===== config.mk =====
export PLATFORM = asap7
export DESIGN_NAME = adc_sequencer
export DESIGN_NICKNAME = d
export VERILOG_FILES = /design/src/rtl/adc_pkg.sv /design/src/rtl/adc_accum_bank.sv /design/src/rtl/adc_sequencer.sv
export SDC_FILE = /design/constraint.sdc
export NUM_CORES = 1
export LEC_CHECK = 0
export ABC_AREA = 1
export BUFFER_PORTS_ARGS = -buffer_cell BUFx2_ASAP7_75t_R
export CORE_ASPECT_RATIO = 1.25
export CORE_MARGIN = 1
export CORE_UTILIZATION = 64
export CORNER = BC
export CTS_BUF_LIST = BUFx2_ASAP7_75t_R
export DETAILED_ROUTE_END_ITERATION = 12
export PLACE_DENSITY_LB_ADDON = 0.1
export REMOVE_ABC_BUFFERS = 1
export SLEW_MARGIN = 20
export SYNTH_ARGS = -nofsm -noshare
export SYNTH_HDL_FRONTEND = slang
export SYNTH_SLANG_ARGS = --single-unit

===== constraint.sdc =====
# times in ps, capacitances in fF
create_clock -name clk -period 638 [get_ports clk]
set_input_delay 127.6 -clock clk [delete_from_list [all_inputs] [get_ports clk]]
set_output_delay 127.6 -clock clk [all_outputs]
set_load 2 [all_outputs]

===== src/rtl/adc_pkg.sv =====
// Shared types and constants for the ADC sequencer and its accumulator bank.
package adc_pkg;

    localparam int ADC_DATA_W = 12;
    localparam int ADC_CH_W   = 5;

    typedef enum logic [1:0] {
        IDLE  = 2'd0,
        ISSUE = 2'd1,
        DRAIN = 2'd2,
        EMIT  = 2'd3
    } adc_seq_state_t;

    // Index width that stays legal when only a single channel is scanned.
    function automatic int idx_width(input int n);
        return (n > 1) ? $clog2(n) : 1;
    endfunction

endpackage


===== src/rtl/adc_accum_bank.sv =====
// Per-channel sample accumulators plus the latched bank of averaged results.
module adc_accum_bank
    import adc_pkg::*;
#(
    parameter int NUM_CH   = 4,
    parameter int AVG_LOG2 = 2,
    parameter int IDX_W    = 2
) (
    input  logic                  clk,
    input  logic                  reset,
    input  logic                  clr_i,
    input  logic                  add_en_i,
    input  logic [IDX_W-1:0]      add_idx_i,
    input  logic [ADC_DATA_W-1:0] add_data_i,
    input  logic                  latch_en_i,
    input  logic [IDX_W-1:0]      latch_idx_i,
    output logic [ADC_DATA_W-1:0] avg_o,
    input  logic [IDX_W-1:0]      rd_idx_i,
    output logic [ADC_DATA_W-1:0] rd_data_o
);

    localparam int ACC_W = ADC_DATA_W + AVG_LOG2;

    logic [ACC_W-1:0]      acc_q  [NUM_CH];
    logic [ADC_DATA_W-1:0] bank_q [NUM_CH];
    logic [ACC_W-1:0]      shifted_s;

    // Average of the channel selected for latching (truncating divide).
    always_comb begin
        shifted_s = '0;
        avg_o     = '0;
        if (int'(latch_idx_i) < NUM_CH) begin
            shifted_s = acc_q[latch_idx_i] >> AVG_LOG2;
            avg_o     = shifted_s[ADC_DATA_W-1:0];
        end else begin
            avg_o     = '0;
        end
    end

    // Accumulate responses; clear has priority, latch writes the result bank.
    always_ff @(posedge clk) begin
        if (reset) begin
            for (int i = 0; i < NUM_CH; i++) begin
                acc_q[i]  <= '0;
                bank_q[i] <= '0;
            end
        end else begin
            if (clr_i) begin
                for (int i = 0; i < NUM_CH; i++) begin
                    acc_q[i] <= '0;
                end
            end else if (add_en_i) begin
                acc_q[add_idx_i] <= acc_q[add_idx_i] + ACC_W'(add_data_i);
            end
            if (latch_en_i) begin
                bank_q[latch_idx_i] <= avg_o;
            end
        end
    end

    // Combinational read port of the result bank.
    always_comb begin
        rd_data_o = '0;
        if (int'(rd_idx_i) < NUM_CH) begin
            rd_data_o = bank_q[rd_idx_i];
        end else begin
            rd_data_o = '0;
        end
    end

endmodule


===== src/rtl/adc_sequencer.sv =====
// Scans a channel range on the ADC command stream, averages the responses
// per channel and emits the averages as a stream and into a result bank.
module adc_sequencer
    import adc_pkg::*;
#(
    parameter int FIRST_CH = 1,
    parameter int NUM_CH   = 4,
    parameter int AVG_LOG2 = 2,
    parameter int MAX_OUT  = 2,
    localparam int IDX_W   = idx_width(NUM_CH),
    localparam int PASS_W  = (AVG_LOG2 > 0) ? AVG_LOG2 : 1
) (
    input  logic                  clk,
    input  logic                  reset,
    input  logic                  enable,
    input  logic                  start,
    output logic                  busy,
    output logic                  command_valid,
    output logic [ADC_CH_W-1:0]   command_channel,
    output logic                  command_startofpacket,
    output logic                  command_endofpacket,
    input  logic                  command_ready,
    input  logic                  response_valid,
    input  logic [ADC_CH_W-1:0]   response_channel,
    input  logic [ADC_DATA_W-1:0] response_data,
    input  logic                  response_startofpacket,
    input  logic                  response_endofpacket,
    input  logic [0:0]            response_empty,
    output logic                  sample_valid,
    output logic [ADC_CH_W-1:0]   sample_channel,
    output logic [ADC_DATA_W-1:0] sample_data,
    output logic                  scan_done,
    input  logic [IDX_W-1:0]      rd_idx,
    output logic [ADC_DATA_W-1:0] rd_data,
    output logic                  ch_err
);

    adc_seq_state_t        state_q, state_d;
    logic [IDX_W-1:0]      idx_q, idx_d, e_q, e_d;
    logic [PASS_W-1:0]     pass_q, pass_d;
    logic [1:0]            out_cnt_q, out_cnt_d;
    logic                  ch_err_q, ch_err_d, busy_q, busy_d;
    logic                  cmd_valid_s, accept_s, resp_in_range_s, resp_count_s;
    logic                  add_en_s, clr_s, latch_en_s, last_idx_s, last_pass_s, last_e_s;
    logic [ADC_CH_W-1:0]   resp_r_s;
    logic [ADC_DATA_W-1:0] avg_s;
    logic                  unused_s;

    assign unused_s        = ^{response_startofpacket, response_endofpacket, response_empty};
    assign cmd_valid_s     = (state_q == ISSUE) && (out_cnt_q < 2'(MAX_OUT));
    assign accept_s        = cmd_valid_s && command_ready;
    assign resp_r_s        = response_channel - ADC_CH_W'(FIRST_CH);
    assign resp_in_range_s = resp_r_s < ADC_CH_W'(NUM_CH);
    assign resp_count_s    = response_valid && (out_cnt_q != 2'd0);
    assign add_en_s        = resp_count_s && resp_in_range_s;
    assign last_idx_s      = idx_q == IDX_W'(NUM_CH - 1);
    assign last_pass_s     = pass_q == PASS_W'((1 << AVG_LOG2) - 1);
    assign last_e_s        = e_q == IDX_W'(NUM_CH - 1);

    adc_accum_bank #(
        .NUM_CH   (NUM_CH),
        .AVG_LOG2 (AVG_LOG2),
        .IDX_W    (IDX_W)
    ) u_bank (
        .clk         (clk),
        .reset       (reset),
        .clr_i       (clr_s),
        .add_en_i    (add_en_s),
        .add_idx_i   (resp_r_s[IDX_W-1:0]),
        .add_data_i  (response_data),
        .latch_en_i  (latch_en_s),
        .latch_idx_i (e_q),
        .avg_o       (avg_s),
        .rd_idx_i    (rd_idx),
        .rd_data_o   (rd_data)
    );

    // Outstanding-command count and sticky channel error.
    always_comb begin
        out_cnt_d = out_cnt_q;
        ch_err_d  = ch_err_q;
        case ({accept_s, resp_count_s})
            2'b10:   out_cnt_d = out_cnt_q + 2'd1;
            2'b01:   out_cnt_d = out_cnt_q - 2'd1;
            default: out_cnt_d = out_cnt_q;
        endcase
        if (response_valid && ((resp_count_s && !resp_in_range_s) ||
                               (!resp_count_s && (state_q != IDLE)))) begin
            ch_err_d = 1'b1;
        end else begin
            ch_err_d = ch_err_q;
        end
    end

    // Scan FSM: next state, scan counters and accumulator control.
    always_comb begin
        state_d    = state_q;
        idx_d      = idx_q;
        pass_d     = pass_q;
        e_d        = e_q;
        clr_s      = 1'b0;
        latch_en_s = 1'b0;
        case (state_q)
            IDLE: begin
                if (start || enable) begin
                    state_d = ISSUE;
                    clr_s   = 1'b1;
                    idx_d   = '0;
                    pass_d  = '0;
                end else begin
                    state_d = IDLE;
                end
            end
            ISSUE: begin
                if (accept_s && last_idx_s) begin
                    idx_d = '0;
                    if (last_pass_s) begin
                        state_d = DRAIN;
                        pass_d  = '0;
                    end else begin
                        pass_d  = pass_q + PASS_W'(1);
                    end
                end else if (accept_s) begin
                    idx_d = idx_q + IDX_W'(1);
                end else begin
                    idx_d = idx_q;
                end
            end
            DRAIN: begin
                if ((out_cnt_q == 2'd0) && !response_valid) begin
                    state_d = EMIT;
                    e_d     = '0;
                end else begin
                    state_d = DRAIN;
                end
            end
            EMIT: begin
                latch_en_s = 1'b1;
                if (last_e_s) begin
                    e_d = '0;
                    if (enable) begin
                        state_d = ISSUE;
                        clr_s   = 1'b1;
                        idx_d   = '0;
                        pass_d  = '0;
                    end else begin
                        state_d = IDLE;
                    end
                end else begin
                    e_d = e_q + IDX_W'(1);
                end
            end
            default: state_d = IDLE;
        endcase
        busy_d = (state_d != IDLE);
    end

    // State and counter registers.
    always_ff @(posedge clk) begin
        if (reset) begin
            state_q   <= IDLE;
            idx_q     <= '0;
            pass_q    <= '0;
            e_q       <= '0;
            out_cnt_q <= 2'd0;
            ch_err_q  <= 1'b0;
            busy_q    <= 1'b0;
        end else begin
            state_q   <= state_d;
            idx_q     <= idx_d;
            pass_q    <= pass_d;
            e_q       <= e_d;
            out_cnt_q <= out_cnt_d;
            ch_err_q  <= ch_err_d;
            busy_q    <= busy_d;
        end
    end

    // Stream outputs decoded from registered state only.
    always_comb begin
        command_valid         = 1'b0;
        command_channel       = '0;
        command_startofpacket = 1'b0;
        command_endofpacket   = 1'b0;
        sample_valid          = 1'b0;
        sample_channel        = '0;
        sample_data           = '0;
        scan_done             = 1'b0;
        case (state_q)
            ISSUE: begin
                command_valid         = cmd_valid_s;
                command_channel       = ADC_CH_W'(FIRST_CH) + ADC_CH_W'(idx_q);
                command_startofpacket = idx_q == '0;
                command_endofpacket   = last_idx_s;
            end
            EMIT: begin
                sample_valid   = 1'b1;
                sample_channel = ADC_CH_W'(FIRST_CH) + ADC_CH_W'(e_q);
                sample_data    = avg_s;
                scan_done      = last_e_s;
            end
            default: begin
                command_valid = 1'b0;
            end
        endcase
    end

    assign busy   = busy_q;
    assign ch_err = ch_err_q;

endmodule


# After elaboration in Yosys (flattened, before gate mapping)
# Memory sizes are Yosys's and may differ from the RTL's. A register that Yosys moved wholly into a read port is not among the register bits.
# Cells that the tools add are included.
[totals]
regBits = 12
latchBits = 0
ram_bits = 104
mem_bits_ro = 0
in_bits = 28
out_inout_bits = 41
wordCells = 122
mem_count = 2
[memory_table]
columns = ["name", "words", "word_bits", "rd", "rd_ports_with_merged_regs", "wr", "line_no", "source"]
rows = [
  ["u_bank.acc_q", 4, 14, 2, 1, 4, "adc_accum_bank.sv:24", "logic [ACC_W-1:0] acc_q [NUM_CH];"],
  ["u_bank.bank_q", 4, 12, 1, 0, 4, "adc_accum_bank.sv:25", "logic [ADC_DATA_W-1:0] bank_q [NUM_CH];"],
]
[op_classes]
add_sub_neg = 9
n_mul = 0
div_mod_pow = 0
order_cmp = 2
n_eq_ne = 14
n_shift = 0
n_mux = 56
bitwise_logic = 4
n_reduce_logical = 28
[ops]
columns = ["operator", "count"]
rows = [
  ["$mux W14", 5],
  ["$mux W2", 16],
  ["$mux W1", 25],
  ["$mux W12", 2],
  ["$add A14 B12 Y14", 1],
  ["$reduce_or A14 Y1", 1],
  ["$eq A2 B2 Y1 const B", 6],
  ["$pmux W2 S3", 2],
  ["$reduce_or A12 Y1", 1],
  ["$reduce_and A5 Y1", 2],
  ["$reduce_bool A2 Y1", 5],
  ["$logic_and A1 B1 Y1", 9],
  ["$add A2 B1 Y2 const B", 4],
  ["$ne A2 B2 Y1 const B", 4],
  ["$pmux W2 S2", 2],
  ["$pmux W2 S4", 1],
  ["$add A1 B2 Y3 const A", 2],
  ["$logic_not A2 Y1", 3],
  ["$mux W3", 2],
  ["$lt A5 B3 Y1 const B", 1],
  ["$sub A5 B1 Y5 const B", 1],
  ["$eq A2 B1 Y1 const B", 2],
  ["$or A1 B1 Y1", 4],
  ["$logic_not A1 Y1", 3],
  ["other kinds (8)", 9],
]

# Depth between registers and ports, before layout
# Gate-level depths: netlist of the first run.
[depth]
depth_word = 9
depth_mapped = 15
mapped_depth_nobuf = 13

# Hierarchy
# Synthesis of the first run repeated with hierarchy kept, for this count alone.
[hier_totals]
hier_cells = 917
area_unflattened_um2 = 109.131
[by_module_without_submodules]
columns = ["mod", "n_inst", "cells_per_inst", "area_each_um2", "seq_area_each_um2"]
rows = [
  ["adc_accum_bank", 1, 781, 94.478, 30.326],
  ["adc_sequencer", 1, 136, 14.653, 3.499],
]

# Least setup slack after synthesis of the first run
# No wires, ideal clock.
[synth_timing]
path_type = "input to register"
from = "in response_channel[1]"
to = "mem u_bank.acc_q[1][10] (netlist bit)"
setup_time_ps = 11.2
arrival_time_ps = 360.4
required_time_ps = 626.8
path_slack_ps = 266.4
stages = 14
n_path_buf = 2
path_cell_list = "BUFx12f > NOR2x2 > BUFx4f > NAND2x1 > OAI21x1 > OR2x2 > FAx1 > INVx1 > NAND3x1 > OAI21x1 > AOI21x1 > OAI21x1 > XOR2x2 > OAI21x1"
[synth_rtl]
columns = ["item", "line_no", "source"]
rows = [
  ["start, declared", "adc_sequencer.sv:24", "input logic [ADC_CH_W-1:0] response_channel,"],
  ["end, declared", "adc_accum_bank.sv:24", ""],
]

==> results of run 1 <==
==> worst max path at each step <==
stage                              from                           endpoint  slack [ps]  cells after the start
floorplan           response_channel[0]  u_bank.acc_q[2][10]$_SDFFCE_PN0P_         277                     11
global route                  flip-flop                     sample_data[8]         142                      6
finish                        flip-flop                     sample_data[8]         156                      6
CTS                           flip-flop                     sample_data[8]         158                      6
detailed placement  response_channel[1]  u_bank.acc_q[2][10]$_SDFFCE_PN0P_         152                     11
global placement    response_channel[1]  u_bank.acc_q[2][10]$_SDFFCE_PN0P_         155                     11
==> state kept, by name, summed over array words and instances (netlist names), named ones only <==
| name | flops |
|---|---|
| busy | 1 |
| ch_err | 1 |
| e_q | 2 |
| idx_q | 2 |
| out_cnt_q | 2 |
| pass_q | 2 |
| state_q | 2 |
| u_bank.acc_q | 56 |
| u_bank.bank_q | 48 |
==> per-stage QoR <==
step	hold slack, ps	power, mW	utilization (%)
floorplan	36.86	0.3456	-
detailed placement	38.47	0.3666	67.28
finish	39.08	0.5189	68.65
global placement	37.77	0.3657	67.28
global route	40.90	0.5299	68.65
CTS	39.18	0.5186	68.65
==> cell type report <==
class                   count  area (um2)  area share [%]
multi-input cells         603       66.05           56.06
flip-flops and latches    118       34.41           29.20
inverters                 161       7.246           6.150
repair buffers             61       4.447           3.774
well taps                 108       3.149           2.673
clock buffers              17       1.239           1.052
clock inverters            15       1.108          0.9405
tie cells                   4      0.1750          0.1485
==> cells in the mapped netlist, types with 7 or more instances <==
library cell / number
DFFHQNx1: 118
NOR3x1: 23
NOR2x2: 10
XOR2x2: 12
OAI21x1: 50
OAI22x1: 36
BUFx2: 38
NAND3x1: 15
AND3x1: 13
AOI22x1: 7
INVx1: 154
AO32x1: 32
OA21x2: 24
AOI21x1: 28
NAND2x1: 96
AND2x2: 24
NAND2x2: 12
AO21x1: 96
AO22x1: 27
NOR2x1: 78
==> power breakdown <==
part	internal [mW]	switching [mW]	leakage (nW)
clock network	0.0475	0.116	1.49
logic	0.0252	0.0490	51.1
registers	0.279	0.00203	19.4
total	0.352	0.167	72.1
==> layer usage <==
layer	vias up	wire length (um)	share of wire, %	global-route usage, %
M7	-	0	0	0
M6	0	0	0	0
M5	0	75	3.2	3.626
M4	79	218	9.3	2.888
M3	495	1265	54	28.26
M2	4350	784	33	25.00
M1	3162	-	-	-
==> placed cells by master, fill, tap and decap left out, drive strengths merged, types with 2 or more instances in the layout <==
| cell type | n |
|---|---|
| AND2 | 29 |
| BUF | 78 |
| INV | 176 |
| TIELO | 4 |
| NOR3 | 23 |
| AOI22 | 7 |
| OAI21 | 50 |
| AOI21 | 28 |
| AOI221 | 2 |
| AOI211 | 2 |
| OA21 | 24 |
| OA211 | 2 |
| OR2 | 3 |
| AO21 | 96 |
| XOR2 | 13 |
| NOR2 | 88 |
| AND3 | 13 |
| AO22 | 27 |
| NAND2 | 108 |
| NAND3 | 15 |
| AO32 | 32 |
| OAI22 | 36 |
| DFFHQN | 118 |
==> kinds of logic after synthesis <==
logic type,synth area share (%)
AOI/OAI and AO/OA,30.91
xor gates and xnor gates,2.017
adders and majority gates,0.1822
buffers and inverters,10.29
DFF,30.71
other,0.03904
and+or+nand+nor,25.85
==> impl_metrics.toml, run 1 <==
[die]
num_io_pins = 69
start_util_pct = 65.27
dieHeight_um = 16.79
die_x_um = 13.83
die-area_um2 = 232.3
rows = 54
core_um2 = 171.6

[clock_tree]
clockBufferDepth = 2
path_clk_slew_ps = 26
htreeDepth = 4
cts.sinks = 118
numCtsBuffers = 17
postCtsHoldBufs = 0
cts_setup_buffers = 0
clock_latency_ps = 59
cts_root_buf = "BUFx2"
cts_tree = "done"
cts-resized-gates = 0

[worst_hold_path]
hp-class = "flip-flop to flip-flop"
min_delay_path_depth = 1
hold_end = "u_bank.acc_q[3][3]$_SDFFCE_PN0P_"
min_from = "u_bank.acc_q[3][3]$_SDFFCE_PN0P_"

[run]
drv_cap = 0

[timing]
fin_crit_ps = 482.2
hold_viol = 0
setup_ws_ps = 155.8
tightestPinTransition_ps = 205.9
setup-tns-final_ps = 0
finClkSkew_ps = 5.182
period_share_pct = 75.58
fmax_ghz = 2.074
rsz0062_at_grt = "false"
maxSlewViolCount = 0
finalSetupViolations = 0
slew_headroom_pct = 35.65

[logic_synthesis]
ys_top_cells_by_area = "DFFHQNx1 (31%), AO21x1 (7.5%), NAND2x1 (7.5%), NOR2x1 (6.1%), INVx1 (6.0%)"
synth_cell_type_count = 39
async_flop_share_pct = 0
ys_warn_count = 1
synthCells = 930
yosysTopAreaCell = "DFFHQNx1"
synth_top_area_share_pct = 30.71
ys.flop_type = "DFFHQNx1"
ys_ff_latch = 118
synth-seq-area-share_pct = 30.71
syn_area_um2 = 112.0
avgSynthCellArea_um2 = 0.1205

[placed_design]
place.gp.congestion = 0.5691
dpl.hpwl_um = 1777
portBuffers = 61
dpl.cell_count = 1055
post_dp_cell_area_um2 = 115.5
post-place-ws_ps = 152.5

[power_and_ir_drop]
ir_drop_mv = 1.276
powerDensity_nw_per_um2 = 4404
power_leakage_nw = 72.08

[final_layout]
drive_gt1_share_pct = 19.71
fillCellCount = 959
nets = 995
stdcell_count = 1087
diodes = 0
syn_to_final_growth_pct = 5.166
design_area_um2 = 117.8

[critical_path]
r2r-start = "state_q[1]$_SDFF_PP0_"
cp_common_cell = "AO21x1"
reg2reg_to = "u_bank.acc_q[2][10]$_SDFFCE_PN0P_"
critPathMaxStageDelay_ps = 101
critPathArrivalTime_ps = 355
cp_max_fo = 34
required_ps = 510
path_class = "flip-flop to output pin"
end_kind = "output pin"
slowest_stage = "INVx1"
critPathBufInv = 2
rr_worst_depth = 9
r2r_setup_slack_ps = 272
cp_cell_sequence = "INVx1, AO21x1, AO21x1, OA21x2, AND2x2, BUFx2"
cp_top_family = "buffers and inverters"
worstSetupStartpointType = "flip-flop"

[route]
dr.pass1.iters = 4
ant_nets = 0
routed_via_density = 7.439
route.detailed.drc = 0
post_drt_wl_per_cell_um = 2.156
vias = 8086
drtIter0Drc = 107
wirelength_um = 2344

[grt]
grt_pass1_vias = 7710
grtUsageTotal_pct = 12.41
grt_max_degree = 35
overflow = 0
grt_pass1_wl_um = 3699

[status]
outcome = "completed"
No activity file was read; power rests on OpenSTA's default activity.
==> run 2: changes to the inputs <==
- ABC_AREA: 1 -> 0
- CORE_UTILIZATION: 64 -> 62
- clock period: 638 -> 485 ps (I/O delays scaled with it)
==> run 2 against run 1 <==
Compared with the run above:
- clock power increased by 26%
- total power increased by 38%
- worst setup slack got worse by 64 ps
- worst hold slack got worse by 3.3 ps
- sequential cell count unchanged
- final cell count decreased by 14%
- largest cell class unchanged
- register-to-register slack got worse by 140 ps
- design area decreased by 11%
- synthesized area decreased by 11%
==> impl_metrics.toml, run 2 <==
[final_layout]
largest_registers = "u_bank.acc_q x56, u_bank.bank_q x48"
drive_gt1_share_pct = 35.78
nets = 846
largest_register_ffs = 56
syn_to_final_growth_pct = 5.187
layout_common_cells = "DFFHQNx1 (118), INVx1 (86), BUFx2 (81), AO21x1 (73), OAI22x1 (64)"
final_common_cell = "DFFHQNx1"
diodes = 0
regMostFlops = "u_bank.acc_q"
stdcell_count = 934

[clock_tree]
cts_tree = "done"
cts-resized-gates = 0
cts_root_buf = "BUFx2"
clock_latency_ps = 60
cts.sinks = 118
numCtsBuffers = 17
clockBufferDepth = 2
postCtsHoldBufs = 0
htreeDepth = 4
path_clk_slew_ps = 24
cts_setup_buffers = 0

[route]
maxUsedRoutingLayer = "M5"
wirelength_um = 1883
vias = 6961
ant_nets = 0
drtIter0Drc = 187
wl_m3_um = 1014
route.detailed.drc = 0
dr.pass1.iters = 4
m4_length_um = 152
wl_m2_um = 664
routed_via_density = 7.453
post_drt_wl_per_cell_um = 2.016

[timing]
fin_crit_ps = 392.9
finalSetupViolations = 0
period_share_pct = 81.01
setup_ws_ps = 92.10
slew_headroom_pct = 40.61
rsz0062_at_grt = "false"
fmax_ghz = 2.545
tightestPinTransition_ps = 190.0
maxSlewViolCount = 0
finClkSkew_ps = 5.634
hold_viol = 0
setup-tns-final_ps = 0
hold_slack_ps = 35.80

[logic_synthesis]
syn_area_um2 = 100.1
synth.most_common_cell = "DFFHQNx1"
synthCells = 794
synth_top_area_share_pct = 34.39
ys_warn_count = 1
synth_cell_type_count = 37
ys.flop_type = "DFFHQNx1"
yosysTopAreaCell = "DFFHQNx1"
ys_ff_latch = 118
ys_top_cells_by_area = "DFFHQNx1 (34%), OAI22x1 (9.3%), OA21x2 (6.4%), AO21x1 (6.4%), OA211x2 (6.1%)"
synth-seq-area-share_pct = 34.39
async_flop_share_pct = 0
avgSynthCellArea_um2 = 0.1260
netlist_top_cells_count = "DFFHQNx1 (118), INVx1 (86), AO21x1 (73), OAI22x1 (64), OA21x2 (63)"

[critical_path]
end_kind = "output pin"
worstSetupStartpointType = "flip-flop"
rr_worst_depth = 10
required_ps = 388
path_class = "flip-flop to output pin"
cp_max_fo = 30
critPathArrivalTime_ps = 296
r2r_setup_slack_ps = 129

[placed_design]
post-place-ws_ps = 75.87
dpl.hpwl_um = 1356
portBuffers = 61
place.gp.congestion = 0.5393
dpl.cell_count = 902

[die]
rows = 52
die-area_um2 = 216.5
start_util_pct = 63.15
dieHeight_um = 16.20
core_um2 = 158.5
die_x_um = 13.36
num_io_pins = 69

[power_and_ir_drop]
ir_drop_mv = 4.946
powerDensity_nw_per_um2 = 6784
power_leakage_nw = 68.97

[grt]
grtUsageTotal_pct = 10.95
grt_pass1_wl_um = 3071
grt_pass1_vias = 6520
overflow = 0
grt_max_degree = 49

[worst_hold_path]
hp-class = "flip-flop to flip-flop"
min_delay_path_depth = 1

[status]
outcome = "completed"

[run]
drv_cap = 0
[run 2: area by class of cell]
type / count / area [um2]
clock buffers: 20 / 1.458
clock inverters: 12 / 0.8019
fillers: 863 / 53.20
inverters: 89 / 3.966
multi-input cells: 521 / 56.41
flip-flops and latches: 118 / 34.41
well taps: 104 / 3.033
tie cells: 4 / 0.1750
repair buffers: 66 / 5.001
[run 2: worst paths after layout]
check,start,end
max,flip-flop,sample_data[9]
min,u_bank.acc_q[3][8]$_SDFFCE_PN0P_,u_bank.acc_q[3][8]$_SDFFCE_PN0P_
max reg2reg,state_q[1]$_SDFF_PP0_,u_bank.acc_q[1][13]$_SDFFCE_PN0P_
min reg2reg,u_bank.acc_q[3][8]$_SDFFCE_PN0P_,u_bank.acc_q[3][8]$_SDFFCE_PN0P_
[run 2: report_power, final]
part | leakage [nW] | total [mW] | switching, mW | internal (mW)
registers | 19.4 | 0.372 | 0.00370 | 0.368
logic | 48.1 | 0.136 | 0.0779 | 0.0584
clock network | 1.38 | 0.206 | 0.141 | 0.0648
[run 2: cell families after synthesis]
group,after synthesis,share of synthesized area [%]
xor+xnor,21,3.380
flops,118,34.39
fa+ha+maj,8,1.122
buf+inv,154,9.194
simple gates,176,15.77
other cells,1,0.04371
compound gates,316,36.11
[run 2: critical path, stage by stage, from the launching register on]
cell      delay [ps]
DFFHQNx1          90
BUFx6f            38
NAND2x1            9
OA211x2           26
AO21x1            26
AND2x2            19
BUFx2             15
[run 2: routing by layer]
layer | GRT usage [%] | up-vias
M7 | 0 | -
M3 | 24.11 | 344
M5 | 2.594 | 0
M6 | 0 | 0
M4 | 3.458 | 65
M1 | - | 2774
M2 | 22.74 | 3778
[run 2: per-stage QoR]
step / instance area [um2] / power, mW / util, %
CTS: 105.3 / 0.7141 / 66.42
finish: 105.3 / 0.7140 / 66.42
global route: 105.3 / 0.7315 / 66.42
detailed placement: 103.0 / 0.5227 / 65.00
global placement: 103.0 / 0.5209 / 65.00
floorplan: 94.96 / 0.4897 / -
==> run 3: changes to the inputs <==
- ABC_AREA: 0 -> 1
- CORE_UTILIZATION: 62 -> 56
- clock period: 485 -> 330 ps (I/O delays scaled with it)
==> run 3 against run 2 <==
Compared with the run above:
- global-route usage increased by 0.17 points
- core utilization decreased by 4.8 points
- count of clock-buffer cells in the layout decreased by 2
- sequential power increased by 46%
- die area increased by 21%
- worst setup slack got worse by 72 ps
- clock power increased by 56%
- final cell count increased by 21%
- worst hold slack got worse by 11 ps
- critical path depth increased by 1
- critical endpoint is now sample_data[2]
==> impl_metrics.toml, run 3 (synthesis results as in run 1) <==
[status]
outcome = "completed"

[timing]
setup-tns-final_ps = 0
finalSetupViolations = 0
period_share_pct = 93.96
maxSlewViolCount = 0
fmax_ghz = 3.225
hold_slack_ps = 24.93
finClkSkew_ps = 5.619
rsz0062_at_grt = "false"
hold_viol = 0
slew_headroom_pct = 61.42
setup_ws_ps = 19.93
tightestPinTransition_ps = 123.5
fin_crit_ps = 310.1

[grt]
grt_pass1_wl_um = 3694
overflow = 0
grt_pass1_vias = 7458
use_m3_pct = 24.22
use_m4_pct = 2.469
grt_max_degree = 27
busiest_layer = "M2"
grtUsageTotal_pct = 11.12
m2_usage_pct = 24.44

[clock_tree]
cts_root_buf = "BUFx2"
clockBufferDepth = 2
cts-resized-gates = 0
clock_latency_ps = 59
numCtsBuffers = 17
cts_setup_buffers = 0
cts.sinks = 118
htreeDepth = 4
path_clk_slew_ps = 25
postCtsHoldBufs = 0
cts_tree = "done"

[placed_design]
place.gp.congestion = 0.5968
dpl.cell_count = 1096
post_dp_cell_area_um2 = 118.9
dpl.hpwl_um = 1804
post-place-ws_ps = 4.772
portBuffers = 61

[critical_path]
cp_common_cell = "AO21x1"
reg2reg_to = "u_bank.acc_q[2][10]$_SDFFCE_PN0P_"
end_kind = "output pin"
r2r_setup_slack_ps = 64
cp_cell_sequence = "INVx2, BUFx6f, AO21x1, AO21x1, OA21x2, AND2x2, BUFx2"
rr_worst_depth = 9
worstSetupStartpointType = "flip-flop"
required_ps = 264
cp_max_fo = 24
critPathArrivalTime_ps = 244
r2r-start = "e_q[0]$_SDFFE_PP0P_"
path_class = "flip-flop to output pin"
critPathMaxStageDelay_ps = 45
slowest_stage = "DFFHQNx1"

[power_and_ir_drop]
powerDensity_nw_per_um2 = 8368
ir_drop_mv = 2.166
power_leakage_nw = 75.97

[final_layout]
regMostFlops = "u_bank.acc_q"
layout_common_cells = "INVx1 (153), DFFHQNx1 (118), NAND2x1 (96), AO21x1 (96), BUFx2 (79)"
drive_gt1_share_pct = 22.43
syn_to_final_growth_pct = 8.315
largest_register_ffs = 56
final_common_cell = "INVx1"
stdcell_count = 1128
diodes = 0
design_area_um2 = 121.3
fillCellCount = 1170
multi_input_area_um2 = 66.05
seq_area_um2 = 34.41
largest_registers = "u_bank.acc_q x56, u_bank.bank_q x48"
nets = 1028

[die]
die_x_um = 14.65
rows = 58
core_um2 = 197.0
start_util_pct = 56.86
die-area_um2 = 261.0
dieHeight_um = 17.81
num_io_pins = 69

[worst_hold_path]
hp-class = "input port to flip-flop"
hold_end = "pass_q[1]$_SDFFE_PP0P_"
min_from = "reset"
min_delay_path_depth = 2

[route]
ant_nets = 0
vias = 7943
dr.pass1.iters = 3
routed_via_density = 7.042
drtIter0Drc = 167
wirelength_um = 2332
post_drt_wl_per_cell_um = 2.067
route.detailed.drc = 0

[run]
drv_cap = 0
## run 3: cell count changes in the layout (fill, tap and decap cells not counted), moves of 15 or more
cell     before  now
INVx1        86  153
OA211x2      52    2
NOR2x1       37   78
OA21x2       63   24
NAND2x1      59   96
AO32x1        0   32
OAI22x1      64   36
AO22x1        0   27
AOI21x1       4   28
BUFx3         3   27
AO21x1       73   96
NOR3x1        1   23
NAND3x1       0   15
## run 3: critical path, delay by kind of cell, from the launching register on
kind / cells / cell delay (ps)
buffers and inverters: 3 / 59
AOI/OAI and AO/OA: 3 / 54
DFF: 1 / 45
and+or+nand+nor: 1 / 17
## run 3: worst max path at each step
| stage | depth (start not counted) | slack (ps) | start | end |
|---|---|---|---|---|
| after CTS | 7 | 8 | flip-flop | sample_data[3] |
| after global routing | 7 | 11 | flip-flop | sample_data[3] |
| final | 7 | 20 | flip-flop | sample_data[2] |
| after global placement | 14 | 5 | response_channel[1] | u_bank.acc_q[2][10]$_SDFFCE_PN0P_ |
| after floorplan | 9 | 3 | state_q[1]$_SDFF_PP0_ | u_bank.acc_q[2][10]$_SDFFCE_PN0P_ |
| after detailed placement | 14 | 5 | response_channel[1] | u_bank.acc_q[3][10]$_SDFFCE_PN0P_ |
## run 3: layout make-up
cell class	count	share of cell area [%]
Multi-Input combinational cell	603	54.43
Timing Repair Buffer	94	6.332
Inverter	161	5.983
Tie cell	4	0.1442
Sequential cell	118	28.36
Clock inverter	14	0.8891
Tap cell	116	2.787
Clock buffer	18	1.081
## run 3: where the power goes
part           switching, mW  internal (mW)  total (mW)
registers            0.00386          0.540       0.544
clock network          0.225         0.0952       0.321
logic                 0.0958         0.0553       0.151
total                  0.325          0.690        1.02
## run 3: layer usage
metal  share of wire [%]  wire (um)
M2                    37        863
M3                    53       1226
M4                   8.1        189
M5                   2.2         52
M6                     0          0
M7                     0          0
## run 3: metrics by stage
stage | util [%] | power, mW
2_1_floorplan | - | 0.6681
3_3_place_gp | 60.37 | 0.7168
3_5_place_dp | 60.37 | 0.7171
4_1_cts | 61.58 | 1.017
5_1_grt | 61.59 | 1.040
6_report | 61.59 | 1.015
